File: config.mk
export PLATFORM = asap7
export DESIGN_NAME = lights_board
export DESIGN_NICKNAME = d
export VERILOG_FILES = /design/src/rtl/lights_board.sv
export SDC_FILE = /design/constraint.sdc
export NUM_CORES = 1
export LEC_CHECK = 0
export BUFFER_PORTS_ARGS = -buffer_cell BUFx2_ASAP7_75t_R
export CAP_MARGIN = 25
export CORE_MARGIN = 1
export CORE_UTILIZATION = 51
export CORNER = WC
export DETAILED_ROUTE_END_ITERATION = 8
export GPL_TIMING_DRIVEN = 0
export PLACE_DENSITY_LB_ADDON = 0.15
export SLEW_MARGIN = 0
export SYNTH_ARGS = -nofsm -noshare
export SYNTH_HDL_FRONTEND = slang
export SYNTH_SLANG_ARGS = --single-unit
export TNS_END_PERCENT = 30
File: constraint.sdc
# times in ps, capacitances in fF
create_clock -name clk -period 550 [get_ports clk]
set_clock_uncertainty 20 [all_clocks]
set_input_delay 55 -clock clk [delete_from_list [all_inputs] [get_ports clk]]
set_output_delay 55 -clock clk [all_outputs]
set_load 10 [all_outputs]
File: src/rtl/lights_board.sv
// lights_board: 8x8 "lights out" game board.
// A rising edge on Toggle presses the cell at Position and flips that cell and
// its four orthogonal neighbours. Moves counts accepted presses (saturating),
// and Won goes high once the board is cleared.
// Optional macro TORUS_EN: neighbours wrap around the board edges (torus).
// When it is undefined, neighbours that fall off the board are dropped.
module lights_board (
    input  logic        clk,
    input  logic        reset,
    input  logic [5:0]  Position,
    input  logic        Toggle,
    input  logic        Load,
    input  logic [63:0] Pattern,
    output logic [63:0] Lights,
    output logic [7:0]  Moves,
    output logic        Won
);

    typedef enum logic [1:0] {IDLE, PLAY, WON} state_t;

    state_t      state_q;
    logic [63:0] lights_q, lights_d;
    logic [7:0]  moves_q, moves_d;
    logic        won_q;
    logic        toggle_q;
    logic        press;
    logic [63:0] mask;

    logic [2:0]  row, col, row_m, row_p, col_m, col_p;

    assign press = Toggle & ~toggle_q;

    // Build the flip mask for the pressed cell and its in-row/in-column neighbours
    always_comb begin
        row   = Position[5:3];
        col   = Position[2:0];
        row_m = row - 3'd1;
        row_p = row + 3'd1;
        col_m = col - 3'd1;
        col_p = col + 3'd1;
        mask  = '0;
        mask[{row, col}] = 1'b1;
`ifdef TORUS_EN
        // 3-bit arithmetic wraps naturally; columns stay within the same row
        mask[{row_m, col}] = 1'b1;
        mask[{row_p, col}] = 1'b1;
        mask[{row, col_m}] = 1'b1;
        mask[{row, col_p}] = 1'b1;
`else
        // Off-board neighbours are dropped so edges never alias to other rows
        if (row != 3'd0) mask[{row_m, col}] = 1'b1;
        if (row != 3'd7) mask[{row_p, col}] = 1'b1;
        if (col != 3'd0) mask[{row, col_m}] = 1'b1;
        if (col != 3'd7) mask[{row, col_p}] = 1'b1;
`endif
    end

    // Post-press board and saturating move count
    always_comb begin
        lights_d = lights_q ^ mask;
        moves_d  = (moves_q == 8'd255) ? moves_q : moves_q + 8'd1;
    end

    // Game FSM: Load beats a press on the same edge; presses only count in PLAY
    always_ff @(posedge clk) begin
        if (reset) begin
            state_q  <= IDLE;
            lights_q <= '0;
            moves_q  <= '0;
            won_q    <= 1'b0;
            toggle_q <= 1'b0;
        end else begin
            toggle_q <= Toggle;
            if (Load) begin
                lights_q <= Pattern;
                moves_q  <= '0;
                if (Pattern == 64'd0) begin
                    state_q <= WON;
                    won_q   <= 1'b1;
                end else begin
                    state_q <= PLAY;
                    won_q   <= 1'b0;
                end
            end else if (press && state_q == PLAY) begin
                lights_q <= lights_d;
                moves_q  <= moves_d;
                if (lights_d == 64'd0) begin
                    state_q <= WON;
                    won_q   <= 1'b1;
                end
            end
        end
    end

    assign Lights = lights_q;
    assign Moves  = moves_q;
    assign Won    = won_q;

endmodule
File: asap7_excerpts/config.mk
# Some lines of asap7/config.mk
# A value set with ?= is a default, which the design's own settings replace.
export DONT_USE_CELLS          = *x1p*_ASAP7* *xp*_ASAP7*
export DONT_USE_CELLS          += SDF* ICG*
export IO_PLACER_H             ?= M4
export IO_PLACER_V             ?= M5
export MIN_ROUTING_LAYER       ?= M2
export MIN_CLK_ROUTING_LAYER   ?= M4
export MAX_ROUTING_LAYER       ?= M7
File: asap7_excerpts/tech.lef
# Some lines of asap7/lef/asap7_tech_1x_201209.lef
LAYER M2
  TYPE ROUTING ;
  DIRECTION HORIZONTAL ;
  WIDTH 0.018 ;
  PITCH 0.045 0.036 ;
END M2
LAYER M3
  TYPE ROUTING ;
  DIRECTION VERTICAL ;
  PITCH 0.036 ;
  WIDTH 0.018 ;
END M3
LAYER M4
  TYPE ROUTING ;
  DIRECTION HORIZONTAL ;
  PITCH 0.048 ;
  WIDTH 0.024 ;
END M4
LAYER M5
  TYPE ROUTING ;
  DIRECTION VERTICAL ;
  PITCH 0.048 ;
  WIDTH 0.024 ;
END M5
LAYER M6
  TYPE ROUTING ;
  DIRECTION HORIZONTAL ;
  PITCH 0.064 ;
  WIDTH 0.032 ;
END M6
LAYER M7
  TYPE ROUTING ;
  DIRECTION VERTICAL ;
  PITCH 0.064 ;
  WIDTH 0.032 ;
  TYPE ROUTING ;
  DIRECTION VERTICAL ;
END M7
# Some lines of asap7/lef/asap7sc7p5t_28_R_1x_220121a.lef
SITE asap7sc7p5t
  CLASS CORE ;
  SIZE 0.054 BY 0.270 ;
END asap7sc7p5t
File: asap7_excerpts/setRC.tcl
# Some lines of asap7/setRC.tcl
# kohm/um and fF/um, for estimates until the routed wires are extracted.
set_layer_rc -layer M2 -resistance 4.62311E-02 -capacitance 1.84542E-01
set_layer_rc -layer M3 -resistance 3.63251E-02 -capacitance 1.53955E-01
set_layer_rc -layer M4 -resistance 2.03083E-02 -capacitance 1.89434E-01
set_layer_rc -layer M5 -resistance 1.93005E-02 -capacitance 1.71593E-01
set_layer_rc -layer M6 -resistance 1.18619E-02 -capacitance 1.76146E-01
set_layer_rc -layer M7 -resistance 1.25311E-02 -capacitance 1.47030E-01
set_wire_rc -signal -resistance 3.23151E-02 -capacitance 1.73323E-01
set_wire_rc -clock -resistance 5.13971E-02 -capacitance 1.44549E-01
File: asap7_excerpts/cells.lib
/* An excerpt, not the whole library; the values are those that the flow read. It holds, for a
   selection of cell families, the type with the most total area after synthesis of the first run.
   Some cells of the worst setup path after layout of the first run are included. Some of that
   path's arcs have their delay table, in full. Where several tables fit an arc's edges, the slowest
   sets its delay; tables that set no delay on this path are left out. The other tables are samples,
   cut to their first index points. All files have the units and conditions of the first. Other
   cells, attributes and tables are omitted. */
/* asap7/lib/NLDM/asap7sc7p5t_AO_RVT_SS_nldm_211120.lib.gz */
library (asap7sc7p5t_AO_RVT_SS_nldm_211120) {
  delay_model : table_lookup;
  capacitive_load_unit (1,ff);
  leakage_power_unit : "1pW";
  time_unit : "1ps";
  voltage_unit : "1V";
  input_threshold_pct_fall : 50;
  input_threshold_pct_rise : 50;
  nom_temperature : 100;
  nom_voltage : 0.63;
  output_threshold_pct_fall : 50;
  output_threshold_pct_rise : 50;
  slew_lower_threshold_pct_fall : 10;
  slew_lower_threshold_pct_rise : 10;
  slew_upper_threshold_pct_fall : 90;
  slew_upper_threshold_pct_rise : 90;
  operating_conditions (PVT_0P63V_100C) {
    process : 1;
    temperature : 100;
    voltage : 0.63;
  }
  lu_table_template (delay_template_7x7_x1) {
    variable_1 : input_net_transition;
    variable_2 : total_output_net_capacitance;
  }
  cell (AO21x1_ASAP7_75t_R) {
    area : 0.08748;
    leakage_power () {
      value : 1595.57;
    }
    pin (Y) {
      direction : output;
      function : "(A1 * A2) + (B)";
    }
    pin (A1) {
      direction : input;
      capacitance : 0.514506;
      rise_capacitance : 0.514506;
      fall_capacitance : 0.50706;
    }
    pin (A2) {
      direction : input;
      capacitance : 0.528252;
      rise_capacitance : 0.528014;
      fall_capacitance : 0.528252;
    }
    pin (B) {
      direction : input;
      capacitance : 0.529141;
      rise_capacitance : 0.525341;
      fall_capacitance : 0.529141;
    }
  }
  cell (AO221x1_ASAP7_75t_R) {
    area : 0.1458;
    pin (Y) {
      direction : output;
      function : "(A1 * A2) + (B1 * B2) + (C)";
      timing () {
        related_pin : "B2";
        timing_sense : positive_unate;
        timing_type : combinational;
        when : "(A1 * !A2 * B1 * !C)";
        cell_fall (delay_template_7x7_x1) {
          index_1 ("5, 10, 20, 40, 80, 160, 320");
          index_2 ("0.72, 1.44, 2.88, 5.76, 11.52, 23.04, 46.08");
          values ( \
            "42.0585, 47.5843, 56.6553, 72.2076, 100.883, 156.88, 268.359", \
            "43.2921, 48.7795, 57.8064, 73.4063, 102.088, 158.085, 269.523", \
            "45.54, 51.0851, 60.1481, 75.7065, 104.389, 160.391, 271.875", \
            "51.1972, 56.6679, 65.7959, 81.328, 110.071, 166.089, 277.475", \
            "60.9836, 66.6007, 75.6949, 91.3767, 120.084, 176.087, 287.57", \
            "74.1044, 80.0071, 89.4116, 105.432, 134.682, 190.893, 302.338", \
            "91.331, 97.6809, 107.542, 123.858, 153.166, 209.675, 321.967" \
          );
        }
      }
    }
    pin (A1) {
      direction : input;
      capacitance : 0.437155;
      rise_capacitance : 0.434319;
      fall_capacitance : 0.437155;
    }
    pin (A2) {
      direction : input;
      capacitance : 0.404668;
      rise_capacitance : 0.403759;
      fall_capacitance : 0.404668;
    }
    pin (B1) {
      direction : input;
      capacitance : 0.483656;
      rise_capacitance : 0.483545;
      fall_capacitance : 0.483656;
    }
    pin (B2) {
      direction : input;
      capacitance : 0.451061;
      rise_capacitance : 0.451061;
      fall_capacitance : 0.44697;
    }
    pin (C) {
      direction : input;
      capacitance : 0.447895;
      rise_capacitance : 0.443705;
      fall_capacitance : 0.447895;
    }
  }
}
/* asap7/lib/NLDM/asap7sc7p5t_INVBUF_RVT_SS_nldm_220122.lib.gz */
library (asap7sc7p5t_INVBUF_RVT_SS_nldm_211120) {
  lu_table_template (delay_template_7x7_x1) {
    variable_1 : input_net_transition;
    variable_2 : total_output_net_capacitance;
  }
  cell (INVx1_ASAP7_75t_R) {
    area : 0.04374;
    pin (Y) {
      direction : output;
      function : "!A";
      timing () {
        related_pin : "A";
        timing_sense : negative_unate;
        timing_type : combinational;
        cell_rise (delay_template_7x7_x1) {
          index_1 ("5, 10, 20, 40, 80, 160, 320");
          index_2 ("0.72, 1.44, 2.88, 5.76, 11.52, 23.04, 46.08");
          values ( \
            "9.93603, 14.6233, 23.8787, 42.3144, 79.1168, 152.711, 299.817", \
            "11.7055, 16.4251, 25.6911, 44.1006, 80.8881, 154.471, 301.598", \
            "15.21, 20.0288, 29.3156, 47.7034, 84.4857, 158.116, 305.027", \
            "20.1677, 26.8262, 36.9058, 55.3468, 92.0173, 165.379, 312.396", \
            "26.7299, 36.0015, 49.924, 70.5385, 107.323, 180.453, 327.172", \
            "35.0102, 47.861, 67.3146, 96.2208, 137.845, 211.234, 357.597", \
            "45.5214, 63.2034, 89.6068, 130.32, 188.379, 272.288, 419.513" \
          );
        }
      }
    }
    pin (A) {
      direction : input;
      capacitance : 0.578766;
      rise_capacitance : 0.578766;
      fall_capacitance : 0.578112;
    }
  }
}
/* asap7/lib/NLDM/asap7sc7p5t_SEQ_RVT_SS_nldm_220123.lib */
library (asap7sc7p5t_SEQ_RVT_SS_nldm_220123) {
  power_lut_template (passive_power_template_7x1) {
    variable_1 : input_transition_time;
  }
  cell (DFFHQNx1_ASAP7_75t_R) {
    area : 0.2916;
    leakage_power () {
      value : 3148.24;
    }
    pin (QN) {
      direction : output;
      function : "IQN";
    }
    pin (CLK) {
      direction : input;
      capacitance : 0.446638;
      rise_capacitance : 0.446567;
      fall_capacitance : 0.446638;
      internal_power () {
        when : "(!D * !QN)";
        fall_power (passive_power_template_7x1) {
          index_1 ("5, 10, 20");
          values ( \
            "0.451302, 0.449199, 0.445102" \
          );
        }
      }
    }
    pin (D) {
      direction : input;
      capacitance : 0.524726;
      rise_capacitance : 0.524726;
      fall_capacitance : 0.518657;
    }
    ff (IQN,IQNN) {
      clocked_on : "CLK";
      next_state : "!D";
    }
  }
}
/* asap7/lib/NLDM/asap7sc7p5t_SIMPLE_RVT_SS_nldm_211120.lib.gz */
library (asap7sc7p5t_SIMPLE_RVT_SS_nldm_211120) {
  lu_table_template (delay_template_7x7_x1) {
    variable_1 : input_net_transition;
    variable_2 : total_output_net_capacitance;
  }
  cell (AND2x2_ASAP7_75t_R) {
    area : 0.08748;
    leakage_power () {
      value : 2258.46;
    }
    pin (Y) {
      direction : output;
      function : "(A * B)";
    }
    pin (A) {
      direction : input;
      capacitance : 0.447496;
      rise_capacitance : 0.447496;
      fall_capacitance : 0.437154;
    }
    pin (B) {
      direction : input;
      capacitance : 0.490388;
      rise_capacitance : 0.489888;
      fall_capacitance : 0.490388;
    }
  }
  cell (OR4x1_ASAP7_75t_R) {
    area : 0.10206;
    pin (Y) {
      direction : output;
      function : "(A) + (B) + (C) + (D)";
      timing () {
        related_pin : "C";
        timing_sense : positive_unate;
        timing_type : combinational;
        cell_fall (delay_template_7x7_x1) {
          index_1 ("5, 10, 20, 40, 80, 160, 320");
          index_2 ("0.72, 1.44, 2.88, 5.76, 11.52, 23.04, 46.08");
          values ( \
            "55.8305, 62.1563, 72.2673, 88.9718, 118.536, 174.891, 286.385", \
            "56.8317, 63.1459, 73.2411, 89.9646, 119.531, 175.885, 287.384", \
            "58.7006, 65.0076, 75.1061, 91.827, 121.428, 177.756, 289.253", \
            "62.1578, 68.4598, 78.5703, 95.2756, 124.853, 181.19, 292.716", \
            "68.5641, 74.97, 85.1382, 101.969, 131.607, 187.915, 299.43", \
            "77.4539, 84.1589, 94.863, 112.248, 142.525, 199.155, 310.546", \
            "92.0786, 99.2649, 110.555, 128.498, 159.276, 216.44, 328.729" \
          );
        }
      }
    }
    pin (A) {
      direction : input;
      capacitance : 0.553988;
      rise_capacitance : 0.553988;
      fall_capacitance : 0.55117;
    }
    pin (B) {
      direction : input;
      capacitance : 0.50988;
      rise_capacitance : 0.503481;
      fall_capacitance : 0.50988;
    }
    pin (C) {
      direction : input;
      capacitance : 0.505853;
      rise_capacitance : 0.497947;
      fall_capacitance : 0.505853;
    }
    pin (D) {
      direction : input;
      capacitance : 0.524946;
      rise_capacitance : 0.515291;
      fall_capacitance : 0.524946;
    }
  }
  cell (XNOR2x2_ASAP7_75t_R) {
    area : 0.16038;
    leakage_power () {
      value : 3279.96;
    }
    pin (Y) {
      direction : output;
      function : "(A * B) + (!A * !B)";
    }
    pin (A) {
      direction : input;
      capacitance : 0.902191;
      rise_capacitance : 0.901377;
      fall_capacitance : 0.902191;
    }
    pin (B) {
      direction : input;
      capacitance : 0.858791;
      rise_capacitance : 0.858791;
      fall_capacitance : 0.773648;
    }
  }
}
# Word level (Yosys, flattened, before mapping)

Index checks and enable logic that the tools add are counted.
W data, S select, Z words.

Input port bits: 74
Logic and storage cells: 71
Bits in registers: 76

Muxes and demuxes: 24
Bitwise operators: 8
Equal/unequal tests: 4
$lt $le $gt $ge: 10
$add $sub $neg: 5
Reductions and logical operators: 15

Operators with widths:

| kind                  | count |
|---|---|
| $mux W64              | 6 |
| $or A64 B64 Y64       | 4 |
| $logic_not A64 Y1     | 2 |
| $xor A64 B64 Y64      | 1 |
| $lt A6 B7 Y1 const B  | 5 |
| $demux W1 S6          | 5 |
| $ge A6 B1 Y1 const B  | 5 |
| $mux W1               | 9 |
| $add A8 B1 Y8 const B | 1 |
| $eq A8 B8 Y1 const B  | 1 |
| $mux W2               | 4 |
| $add A3 B1 Y3 const B | 2 |
| $logic_and A1 B1 Y1   | 6 |
| $ne A3 B3 Y1 const B  | 2 |
| $reduce_bool A3 Y1    | 2 |
| $sub A3 B1 Y3 const B | 2 |
| $reduce_and A2 Y1     | 2 |
| $reduce_bool A2 Y1    | 2 |
| $eq A2 B1 Y1 const B  | 1 |
| $not A1 Y1            | 2 |
| $reduce_or A2 Y1      | 1 |
| $and A1 B1 Y1         | 1 |

# Logic depth before layout (Yosys ltp)

Gate-level depths: netlist of the first run.

Depth in word-level cells: 18
Gate-level depth with buffers: 11
Depth with buffers taken out: 9

# Least setup slack after synthesis of the first run

No wires, ideal clock.

Path kind: input port to flip-flop
Start: in Position[3]
End: reg state_q[0]
Arrival: 555.0 ps
Stages: 11
Data required time: 519.8 ps
Path slack: -35.2 ps
Cell sequence: BUFx6f > NAND2x2 > NOR2x2 > BUFx6f > OA21x2 > AND3x1 > OR5x1 > OR5x1 > OR5x1 > OR4x1 > AO221x1

Word-level cells in the longest chain between the ends: 17
Elaborated cells on any way between the ends: 41
Classes of those cells: 2 x add/sub; 10 x order compare; 1 x eq/ne; 14 x mux; 5 x bitwise; 9 x reduce/logical

RTL lines:

| element                                                                   | line | RTL |
|---|---|---|
| from (decl)                                                               | 10   | `input logic [5:0] Position,` |
| $sub A3 B1 Y3                                                             | 37   | `row_m = row - 3'd1;` |
| $lt A6 B7 Y1 (not written as such) / $ge A6 B1 Y1 (equally long branches) | 51   | `if (row != 3'd0) mask[{row_m, col}] = 1'b1;` |
| $logic_and A1 B1 Y1 (not written as such)                                 | 51   |  |
| $mux W1 (not written as such)                                             | 51   |  |
| $demux W1 S6                                                              | 51   |  |
| $or A64 B64 Y64 (no line)                                                 | --   |  |
| $mux W64                                                                  | 51   |  |
| $or A64 B64 Y64 (no line)                                                 | --   |  |
| $mux W64                                                                  | 52   | `if (row != 3'd7) mask[{row_p, col}] = 1'b1;` |
| $or A64 B64 Y64 (no line)                                                 | --   |  |
| $mux W64                                                                  | 53   | `if (col != 3'd0) mask[{row, col_m}] = 1'b1;` |
| $or A64 B64 Y64 (no line)                                                 | --   |  |
| $mux W64 *                                                                | 54   | `if (col != 3'd7) mask[{row, col_p}] = 1'b1;` |
| $xor A64 B64 Y64 *                                                        | 60   | `lights_d = lights_q ^ mask;` |
| $logic_not A64 Y1 *                                                       | 87   | `if (lights_d == 64'd0) begin` |
| $reduce_bool A2 Y1 (no line) *                                            | --   |  |
| $reduce_and A2 Y1 (no line) *                                             | --   |  |
| to (signal assigned)                                                      | 67   | `state_q <= IDLE;` |
| to (signal assigned)                                                      | 78   | `state_q <= WON;` |
| to (signal assigned)                                                      | 88   | `state_q <= WON;` |
| to (decl)                                                                 | 21   | `state_t state_q;` |

Every way passes the cells marked *; elsewhere a longest branch is shown, timed or not.
A chain may end at the register's enable or synchronous reset.

# Final worst setup path of the first run

Start: in Position[2]
End: reg state_q[0]

Word-level cells in the longest chain between the ends: 16
Elaborated cells on any way between the ends: 41
Classes of those cells: 2 x add/sub; 10 x order compare; 1 x eq/ne; 14 x mux; 5 x bitwise; 9 x reduce/logical

RTL lines:

| element                                                          | line   | RTL |
|---|---|---|
| $lt A6 B7 Y1 (not written as such), or another cell as far along | 42     | `mask[{row, col}] = 1'b1;` |
| $logic_and A1 B1 Y1 (on tied branches)                           | 42, 51 |  |
| $mux W1 (on tied branches)                                       | 42, 51 |  |
| $demux W1 S6 (on tied branches)                                  | 42, 51 |  |
| $or A64 B64 Y64 (no line)                                        | --     |  |
| $mux W64                                                         | 51     |  |
| $or A64 B64 Y64 (no line)                                        | --     |  |
| $mux W64                                                         | 52     |  |
| $or A64 B64 Y64 (no line)                                        | --     |  |
| $mux W64                                                         | 53     |  |
| $or A64 B64 Y64 (no line)                                        | --     |  |
| $mux W64 *                                                       | 54     |  |
| $xor A64 B64 Y64 *                                               | 60     |  |
| $logic_not A64 Y1 *                                              | 87     |  |
| $reduce_bool A2 Y1 (no line) *                                   | --     |  |
| $reduce_and A2 Y1 (no line) *                                    | --     |  |

Marked as above.

# Use of the excerpt's cells after synthesis of the first run

Instances and area:

| cell             | count | total area (um^2) |
|---|---|---|
| DFFHQNx1         | 75    | 21.870 |
| XNOR2x2          | 85    | 13.632 |
| AND2x2           | 129   | 11.285 |
| AO21x1           | 59    | 5.161 |
| INVx1            | 87    | 3.805 |
| OR4x1            | 22    | 2.245 |
| AO221x1          | 1     | 0.146 |
| other types (24) | 339   | 32.645 |
| all cells        | 797   | 90.790 |

# Slew, load and delay along the final worst setup path of the first run

Loads are pin plus wire capacitance. Wire resistance can move a delay away from a plain table lookup.

Path kind: input port to flip-flop
Input arrival: 55.0 ps

Arc by arc:

| cell    | pins    | transitions  | input wire delay (ps) | input transition (ps) | fanout | load capacitance (fF) | arc delay (ps) | arrival at the output (ps) |
|---|---|---|---|---|---|---|---|---|
| BUFx2   | A to Y  | fall to fall | 0.0                   | 0.1                   | 4      | 2.94                  | 30.8           | 85.8 |
| INVx1   | A to Y  | fall to rise | 0.3                   | 22.5                  | 9      | 6.69                  | 54.2           | 140.3 |
| AND3x2  | B to Y  | rise to rise | 0.5                   | 103.3                 | 9      | 6.87                  | 83.7           | 224.5 |
| AO32x1  | B2 to Y | rise to rise | 0.3                   | 63.0                  | 5      | 4.27                  | 71.8           | 296.5 |
| AND2x2  | B to Y  | rise to rise | 1.0                   | 72.6                  | 1      | 1.47                  | 46.7           | 344.3 |
| XNOR2x1 | B to Y  | rise to fall | 0.1                   | 20.3                  | 1      | 0.72                  | 15.4           | 359.8 |
| OR5x1   | A to Y  | fall to fall | 0.1                   | 19.5                  | 1      | 0.59                  | 59.4           | 419.3 |
| OR4x1   | D to Y  | fall to fall | 0.0                   | 24.1                  | 1      | 0.98                  | 62.6           | 481.9 |
| OR4x1   | C to Y  | fall to fall | 0.1                   | 24.9                  | 2      | 2.81                  | 75.2           | 557.3 |
| AO221x1 | B2 to Y | fall to fall | 0.6                   | 44.7                  | 1      | 0.79                  | 52.9           | 610.7 |

Arrival: 610.8 ps
Data required time: 620.8 ps
Path slack: 10.0 ps

==> out/results.txt, run 1 <==
status = completed
# setup viols final = 0
Max-Cap Viols = 0
sequential share of the synthesized area = 0.241
Main synth FF type = DFFHQNx1
DRT Pass-1 Iters = 4
# diodes = 0
Synth Cell Area = 90.8 sq um
clock root cell = BUFx4
layout cell share with drive strength beyond 1 = 0.559
Hold Path Stages = 3
postcts setup bufs = 0
syn_area_per_cell = 0.114 sq um
final worst path period share = 0.982
RSZ-0062 raised after global routing = false
height of the die = 15.3 microns
PwrDens = 3590 mW/mm^2
Core ar. = 176 sq um
clock buffer depth = 2
Leak = 1410 nW
arrival time at the worst endpoint = 611 ps
clk sinks = 75
Avg WL per Cell = 2.54 microns
io pins = 147
crit path capture type = register
Final Hold Viols = 0
Worst-path clk slew = 40 ps
Row Count = 49
Critical Path RT = 621 ps
starting density of the core = 0.517
wire length on M2 = 976 microns
post-synthesis async set-or-reset flop share = 0
Rel. slew slack = 0.638
Synthesized Nets = 871
DRC Markers = 0
largest net degree at the start of global routing = 15
vias in the first global route = 7,160
nets = 1,048
final HPWL from detailed placement = 2150 microns
max-slew violations = 0
die area = 235 sq um
worst hold slack = 8.75 ps
synthesis-stage register bit count = 75
Global Route Usage Sum = 0.140
routed via count = 8,099
first-pass GRT wire length = 3930 microns
PortBufs = 141
Cells after Synth = 797
Area growth, synth to finish = 19.4%
number of buffers created by CTS = 9
DP Area = 104 sq um
placed cell count = 1,036
Yosys cell types = 31
Antenna Nets Post-Route = 0
final non-filler cell total = 1,077
detailed router's first-iteration violation count = 224
Clk Latency, worst-skew pair = 97 ps
FF-to-FF path depth = 9
H-tree depth = 3
worst vdd ir = 1.33 mV
gpl congestion = 0.642
Worst setup SP type = input port
Hold WC Path Type = in2reg
grt ovf = 0
Final min period = 540 ps
crit path kind = in2reg
final worst slack = 9.97 ps
worst slack, placed = -98.0 ps
fill count = 1,039
routed vias/inst = 7.52
TritonCTS clock tree = built
worst slew pin tran = 116 ps
WL M3 = 1280 microns
worst-path maximum fanout = 9
synth warn = 1
fin area = 108 sq um
Chip Width = 15.3 microns
WL M4 = 350 microns
setup tns final = 0 ps
Max Clock Freq = 1850 MHz
routed wire length = 2730 microns
## through the flow
step,utilization,total power [W]
2_1_floorplan,-,0.000264
3_3_place_gp,0.594,0.000294
3_5_place_dp,0.594,0.000294
4_1_cts,0.617,0.000388
5_1_grt,0.617,0.000398
6_report,0.617,0.000389
## where the power goes
part           switching (W)  internal, W  leakage, nW
combinational      0.0000834    0.0000678         1170
sequential        0.00000599     0.000135          207
clock              0.0000530    0.0000423         33.5
total               0.000142     0.000245         1410
## registers in the layout, indices dropped and copies added, names as in the netlist
signal,count
Lights,64
Moves,8
state_q,2
toggle_q,1
## layer usage
| metal | global-route usage | share of wire | up-vias |
|---|---|---|---|
| M4 | 0.0348 | 0.13 | 130 |
| M1 | - | - | 3001 |
| M3 | 0.280 | 0.47 | 675 |
| M6 | 0 | 0.00073 | 0 |
| M2 | 0.326 | 0.36 | 4290 |
| M5 | 0.0388 | 0.045 | 3 |
| M7 | 0 | 0 | - |
## cell type report
cell class | instances | area [sq um] | share of cell area
buffer | 73 | 5.80 | 0.0535
clock buffer | 10 | 1.36 | 0.0125
clock inverter | 6 | 0.758 | 0.00699
inverter | 89 | 3.95 | 0.0365
multi-input combinational | 560 | 59.7 | 0.551
sequential | 75 | 21.9 | 0.202
tap | 98 | 2.86 | 0.0264
timing repair buffer | 166 | 12.1 | 0.112
## kinds of logic (layout without fill, tap and decap cells)
logic type | after synthesis | in the layout | share of synthesized area
simple gates | 314 | 314 | 0.315
flops | 75 | 75 | 0.241
xor+xnor | 86 | 86 | 0.152
buf+inv | 162 | 344 | 0.104
compound gates | 160 | 160 | 0.188
## worst paths after layout
| path | from | slack [ps] | end |
|---|---|---|---|
| max reg2reg | state_q[1] | 20 | Moves[6] |
| min | reset | 9 | Lights[4] |
| min reg2reg | Moves[7] | 78 | Moves[7] |
| max | Position[2] | 10 | state_q[0] |
## worst max-delay path: stages
cell and delay (ps):
BUFx2 31, INVx1 54, AND3x2 84, AO32x1 72, AND2x2 47, XNOR2x1 15
OR5x1 59, OR4x1 63, OR4x1 75, AO221x1 53
## cell usage after synthesis, types with 5 or more instances
cell	instances	area, sq um
AND2x2	129	11.3
INVx1	87	3.81
XNOR2x2	85	13.6
DFFHQNx1	75	21.9
BUFx2	69	5.03
AO21x1	59	5.16
AND3x1	41	3.59
OA211x2	34	3.97
NAND2x1	31	2.71
OR3x1	27	2.36
OA21x2	25	2.55
NOR2x1	24	2.10
OR4x1	22	2.25
AO32x1	13	1.52
OR5x1	13	1.52
AND4x1	10	1.02
AOI21x1	10	1.17
OR2x2	10	0.875
OAI21x1	8	0.933
AOI211x1	5	0.875
## timing repair
item,CTS,global route
hold buffers,25,0
gates resized for setup,0,1
setup endpoints to repair,0,2
hold endpoints to repair,18,0
## layout by cell type, fill, tap and decap left out, types with 13 or more instances in the layout
cell type,instances
NAND2x1,30
OA21x2,25
OA211x2,34
AND2x2,128
OR3x1,27
NOR2x1,23
AO21x1,59
OR5x1,13
BUFx2,228
AO32x1,13
OR4x1,22
XNOR2x2,85
INVx1,86
DFFHQNx1,75
AND3x1,40
No activity file was read; power rests on OpenSTA's default activity.
==> run 2: changes to the inputs <==
--- a/config.mk
+++ b/config.mk
@@ -14,3 +14,3 @@
 export GPL_TIMING_DRIVEN = 0
-export PLACE_DENSITY_LB_ADDON = 0.15
+export PLACE_DENSITY_LB_ADDON = 0.3
 export SLEW_MARGIN = 0
==> constraint.sdc (replaced) <==
# times in ps, capacitances in fF
create_clock -name clk -period 550 [get_ports clk]
set_clock_uncertainty 20 [all_clocks]
set_input_delay 165 -clock clk [delete_from_list [all_inputs] [get_ports clk]]
set_output_delay 165 -clock clk [all_outputs]
set_load 10 [all_outputs]
==> run 2 against run 1 <==
Net effect: the flow now finishes with violations (setup timing); total power down 1.4%; register-to-register slack worse by 3 ps; global-route usage fell by 0.12 points; final cell count fell by 0.56%; non-clock buffer count shrank 6; first-iteration DRC count is 31% lower; utilization up 0.74 points; critical path depth did not move; die area is the same; final area increased by 1.2%; sequential cell count unchanged; combinational power hardly changed.
==> out/results.txt, run 2 (synthesis results as in run 1) <==
status = complete, but fails checks
violated checks = setup timing
clk sinks = 75 (unchanged)
Rel. slew slack = 0.678 (+0.0396)
Hold WC Path Type = reg2reg
H-tree depth = 3 (unchanged)
DRC Markers = 0 (unchanged)
Largest register FFs = 64 (unchanged)
PortBufs = 141 (unchanged)
Max-Cap Viols = 0 (unchanged)
PwrDens = 3490 mW/mm^2 (-2.5%)
arrival time at the worst endpoint = 672 ps (+61 ps)
clock root cell = BUFx4
Row Count = 49 (unchanged)
switching share of power = 0.373 (+0.00667)
M3 Track Usage GR = 0.286 (+0.00617)
CP max-delay cell = OR5x1
vias in the first global route = 7,154 (-0.084%)
# setup viols final = 2 (+2)
GRT Max-Usage Layer = M2
most frequent cells in the layout = BUFx2, AND2x2, XNOR2x2, INVx1, DFFHQNx1
GR Util M4 = 0.0279 (-0.00682)
most common cell after layout, fill and taps aside = BUFx2
setup tns final = -91.8 ps (-91.8 ps)
Worst-path clk slew = 44 ps (+5 ps)
Avg WL per Cell = 2.53 microns (-0.29%)
nets = 1,042 (-0.57%)
Max Clock Freq = 1660 MHz (-10%)
Chip Width = 15.3 microns (unchanged)
height of the die = 15.3 microns (unchanged)
io pins = 147 (unchanged)
CP Buf/Inv Count = 3 (+1)
crit-path cells = BUFx2 -> BUFx6f -> NOR2x2 -> BUFx2 -> AO32x1 -> XNOR2x2 -> OR5x1 -> OR5x1 -> OR4x1 -> AO221x1
final HPWL from detailed placement = 2150 microns (-0.12%)
TritonCTS clock tree = built
crit path kind = in2reg
die area = 235 sq um (unchanged)
final worst path period share = 1.09 (+0.113)
worst hold slack = 75.2 ps (+66.4 ps)
top cell family by delay on the critical path = simple AND/OR/NAND/NOR gates
Clk network pwr share = 0.227 (-0.018)
worst slack, placed = -201 ps (-103 ps)
number of buffers created by CTS = 9 (unchanged)
worst vdd ir = 1.08 mV (-19%)
Combinational Power Share = 0.405 (+0.013)
routed vias/inst = 7.53 (+0.18%)
worst-path maximum fanout = 10 (+1)
layout cell share with drive strength beyond 1 = 0.567 (+0.00858)
gpl congestion = 0.677 (+5.5%)
worst slew pin tran = 103 ps (-12.7 ps)
Clk Latency, worst-skew pair = 98 ps (about the same)
Global Route Usage Sum = 0.139 (-0.00115)
Core ar. = 176 sq um (unchanged)
routed wire length = 2710 microns (-0.84%)
Largest stage delay, worst path = 73 ps (-11 ps)
Worst setup SP type = input port
Critical Path RT = 620 ps (about the same)
crit path capture type = register
clock buffer depth = 2 (unchanged)
internal power = 0.000239 W (-2.4%)
max-slew violations = 0 (unchanged)
CTS Hold Buffers Added = 0 (-100%)
largest net degree at the start of global routing = 15 (unchanged)
RSZ-0062 raised after global routing = true
# diodes = 0 (unchanged)
Antenna Nets Post-Route = 0 (unchanged)
DRT Pass-1 Iters = 4 (unchanged)
Leak = 1460 nW (+3.5%)
M2 Use GR = 0.312 (-0.0141)
Sw Pwr = 0.000143 W (+0.43%)
starting density of the core = 0.517 (unchanged)
routed via count = 8,068 (-0.38%)
grt ovf = 0 (unchanged)
first-pass GRT wire length = 3910 microns (-0.48%)
Final Hold Viols = 0 (unchanged)
Final min period = 602 ps (+62.0 ps)
Area growth, synth to finish = 20.8%
detailed router's first-iteration violation count = 154 (-31%)
final worst slack = -52.0 ps (-62.0 ps)
Seq pwr share = 0.368 (+0.006)
[run 2: power groups by stage]
| stage | combinational, W | sequential, W | clock, W |
|---|---|---|---|
| CTS | 0.000153 | 0.000141 | 0.0000871 |
| finish | 0.000155 | 0.000141 | 0.0000870 |
| global route | 0.000159 | 0.000141 | 0.0000915 |
| detailed placement | 0.000150 | 0.000146 | 0 |
| global placement | 0.000149 | 0.000146 | 0 |
| floorplan | 0.000120 | 0.000145 | 0 |
[run 2: cell type report]
class / count / area [sq um]
fill: 1015 / 66.1
clock inverter: 6 / 0.773
tap: 98 / 2.86
clock buffer: 10 / 1.12
sequential: 75 / 21.9
buffer: 73 / 6.49
multi-input combinational: 560 / 60.5
inverter: 89 / 4.07
timing repair buffer: 160 / 12.0
[run 2: timing repair]
item,in CTS,in global routing
setup buffers,17,2
endpoints found under the setup margin,2,2
pin swaps,14,5
gates resized for setup,21,6
[run 2: worst paths after layout]
kind / from / cells past startpoint / slack, ps / to
setup reg to reg: state_q[1] / 9 / 17 / Moves[6]
setup / recovery: Position[2] / 10 / -52 / state_q[0]
hold reg to reg: Moves[2] / 2 / 75 / Moves[3]
hold / removal: Moves[2] / 2 / 75 / Moves[3]
[run 2: layer usage]
metal / routed length (microns) / part of all wire
M2: 918 / 0.34
M3: 1300 / 0.48
M4: 351 / 0.13
M5: 139 / 0.051
M6: 3 / 0.0011
M7: 0 / 0
[run 2: metrics by stage]
step / power [W] / cells / utilization / area [sq um]
2_1_floorplan: 0.000265 / 797 / - / 92.0
3_3_place_gp: 0.000295 / 1036 / 0.598 / 105
3_5_place_dp: 0.000296 / 1036 / 0.598 / 105
4_1_cts: 0.000381 / 1069 / 0.622 / 109
5_1_grt: 0.000392 / 1071 / 0.624 / 110
6_report: 0.000383 / 1071 / 0.624 / 110
[run 2: worst min-delay path: cells and delay by family, from the launching register on]
family | cells | cell delay, ps
simple gates | 1 | 24
flops | 1 | 89
compound gates | 1 | 17
==> run 3: changes to the inputs <==
CELL_PAD_IN_SITES_DETAIL_PLACEMENT = 0   (was unset)
CELL_PAD_IN_SITES_GLOBAL_PLACEMENT = 2   (was unset)
CORE_UTILIZATION = 31   (was 51)
==> run 3 against run 2 <==
Net effect: the flow still finishes with violations (setup timing); register-to-register slack improved by 12 ps; critical endpoint unchanged; non-clock buffer count fell by 6; worst hold slack worse by 0.45 ps; worst setup slack better by 0.26 ps; sequential cell count is the same.
==> out/results.txt, run 3 (synthesis results as in run 1) <==
status = complete, but fails checks
violated checks = setup timing
gpl congestion = 0.609 (-10%)
Max-Cap Viols = 0 (unchanged)
Clk Latency, worst-skew pair = 99 ps (about the same)
DRC Markers = 0 (unchanged)
Leak = 1470 nW (+0.63%)
Final min period = 602 ps (-0.264 ps)
TritonCTS clock tree = built
Global Route Usage Sum = 0.104 (-0.0345)
number of buffers created by CTS = 9 (unchanged)
grt ovf = 0 (unchanged)
PwrDens = 3750 mW/mm^2 (+7.3%)
fill count = 1,617 (+59%)
Final Power = 0.000416 W (+8.5%)
Hold Startpoint = Toggle
starting density of the core = 0.313 (-0.204)
height of the die = 19.1 microns (+25%)
worst-path maximum fanout = 10 (unchanged)
largest net degree at the start of global routing = 14 (-1)
arrival time at the worst endpoint = 674 ps (+2 ps)
most common cell after layout, fill and taps aside = BUFx2
first-pass GRT wire length = 4470 microns (+14%)
final worst path period share = 1.09 (about the same)
die area = 365 sq um (+55%)
worst slack, placed = -225 ps (-23.8 ps)
routed via count = 7,957 (-1.4%)
nets = 1,036 (-0.58%)
routed wire length = 3240 microns (+19%)
Core ar. = 290 sq um (+65%)
vias in the first global route = 7,051 (-1.4%)
# diodes = 0 (unchanged)
CTS Hold Buffers Added = 0 (unchanged)
H-tree depth = 3 (unchanged)
RR Endpoint = Moves[6]
fin area = 111 sq um (+1.1%)
DP Area = 106 sq um (+0.78%)
Final Hold Viols = 0 (unchanged)
crit-path cells = BUFx12f -> NOR2x1 -> AO21x1 -> AND4x2 -> XNOR2x2 -> OR4x1 -> OR4x1 -> OR3x1 -> OR4x1 -> AO221x1
routed vias/inst = 7.28 (-3.4%)
# setup viols final = 2 (unchanged)
DRT Pass-1 Iters = 4 (unchanged)
Critical Path RT = 623 ps (+2 ps)
Avg WL per Cell = 2.96 microns (+17%)
detailed router's first-iteration violation count = 148 (-3.9%)
worst slew pin tran = 107 ps (+3.89 ps)
Worst setup SP type = input port
clk sinks = 75 (unchanged)
io pins = 147 (unchanged)
PortBufs = 141 (unchanged)
Hold WC Path Type = in2reg
layout cell share with drive strength beyond 1 = 0.566 (-0.00165)
max-slew violations = 0 (unchanged)
final worst slack = -51.7 ps (+0.264 ps)
clock buffer depth = 2 (unchanged)
Row Count = 63 (+29%)
most frequent cells in the layout = BUFx2, AND2x2, XNOR2x2, INVx1, DFFHQNx1
worst vdd ir = 1.01 mV (-6.2%)
clock root cell = BUFx4
final HPWL from detailed placement = 2580 microns (+20%)
crit path capture type = register
Largest stage delay, worst path = 75 ps (+2 ps)
Crit Reg-Reg Startpoint = state_q[1]
Hold Path Stages = 2 (unchanged)
Area growth, synth to finish = 22.1%
FF-to-FF path depth = 9 (unchanged)
Worst-path clk slew = 45 ps (about the same)
CP max-delay cell = OR4x1
Antenna Nets Post-Route = 0 (unchanged)
worst reg-to-reg setup slack = 29 ps (+12 ps)
RSZ-0062 raised after global routing = true
hold endpoint = toggle_q
Crit path top cell by count = OR4x1
crit path kind = in2reg
Largest register FFs = 64 (unchanged)
Chip Width = 19.1 microns (+25%)
crit path from = Position[0]
Rel. slew slack = 0.666 (-0.0122)
Max Clock Freq = 1660 MHz (about the same)
## run 3: worst max-delay path by stage
stage / cells after the start / end / slack (ps)
4_1_cts: 10 / state_q[0] / -52
3_3_place_gp: 10 / state_q[0] / -221
6_report: 10 / state_q[0] / -52
5_1_grt: 11 / state_q[0] / -54
2_1_floorplan: 11 / state_q[0] / -116
3_5_place_dp: 10 / state_q[0] / -225
## run 3: where the power goes
part	total, W	internal, W	switching [W]	leakage [nW]
Clock	0.000118	0.0000665	0.0000517	47.0
Combinational	0.000157	0.0000696	0.0000858	1220
Sequential	0.000141	0.000135	0.00000619	207
## run 3: critical path: cells and delay by family
| kind | cells | cell delay [ps] |
|---|---|---|
| XOR/XNOR | 1 | 56 |
| AND/OR/NAND/NOR | 6 | 333 |
| AO/OA/AOI/OAI | 2 | 89 |
| buffers and inverters | 1 | 25 |
## run 3: cell type report
cell class | instances | area [sq um] | area share
buffer | 73 | 6.56 | 0.0592
clock buffer | 14 | 2.27 | 0.0205
clock inverter | 2 | 0.394 | 0.00355
inverter | 89 | 4.08 | 0.0368
multi-input combinational | 560 | 60.6 | 0.547
sequential | 75 | 21.9 | 0.197
tap | 126 | 3.67 | 0.0331
timing repair buffer | 154 | 11.4 | 0.103
## run 3: per-stage QoR
stage               setup TNS [ps]  cells  hold slack (ps)  utilization
floorplan                     -263    797             72.3            -
global placement             -2316   1064             77.1        0.365
detailed placement           -2368   1064             77.0        0.365
CTS                          -95.2   1089             75.9        0.380
global route                  -102   1093             72.3        0.382
finish                       -94.9   1093             74.7        0.382
## run 3: what timing repair did
item / in CTS / in global routing
setup endpoints to repair: 2 / 3
resized for setup: 27 / 11
pin swaps: 10 / 5
gates cloned: 0 / 0
setup buffers: 9 / 4
## run 3: layer usage
layer	track usage	share of wire	wire (microns)
M3	0.215	0.49	1580
M5	0.0289	0.040	130
M2	0.238	0.40	1310
M4	0.0228	0.070	225
M7	0	0	0
M6	0	0	0
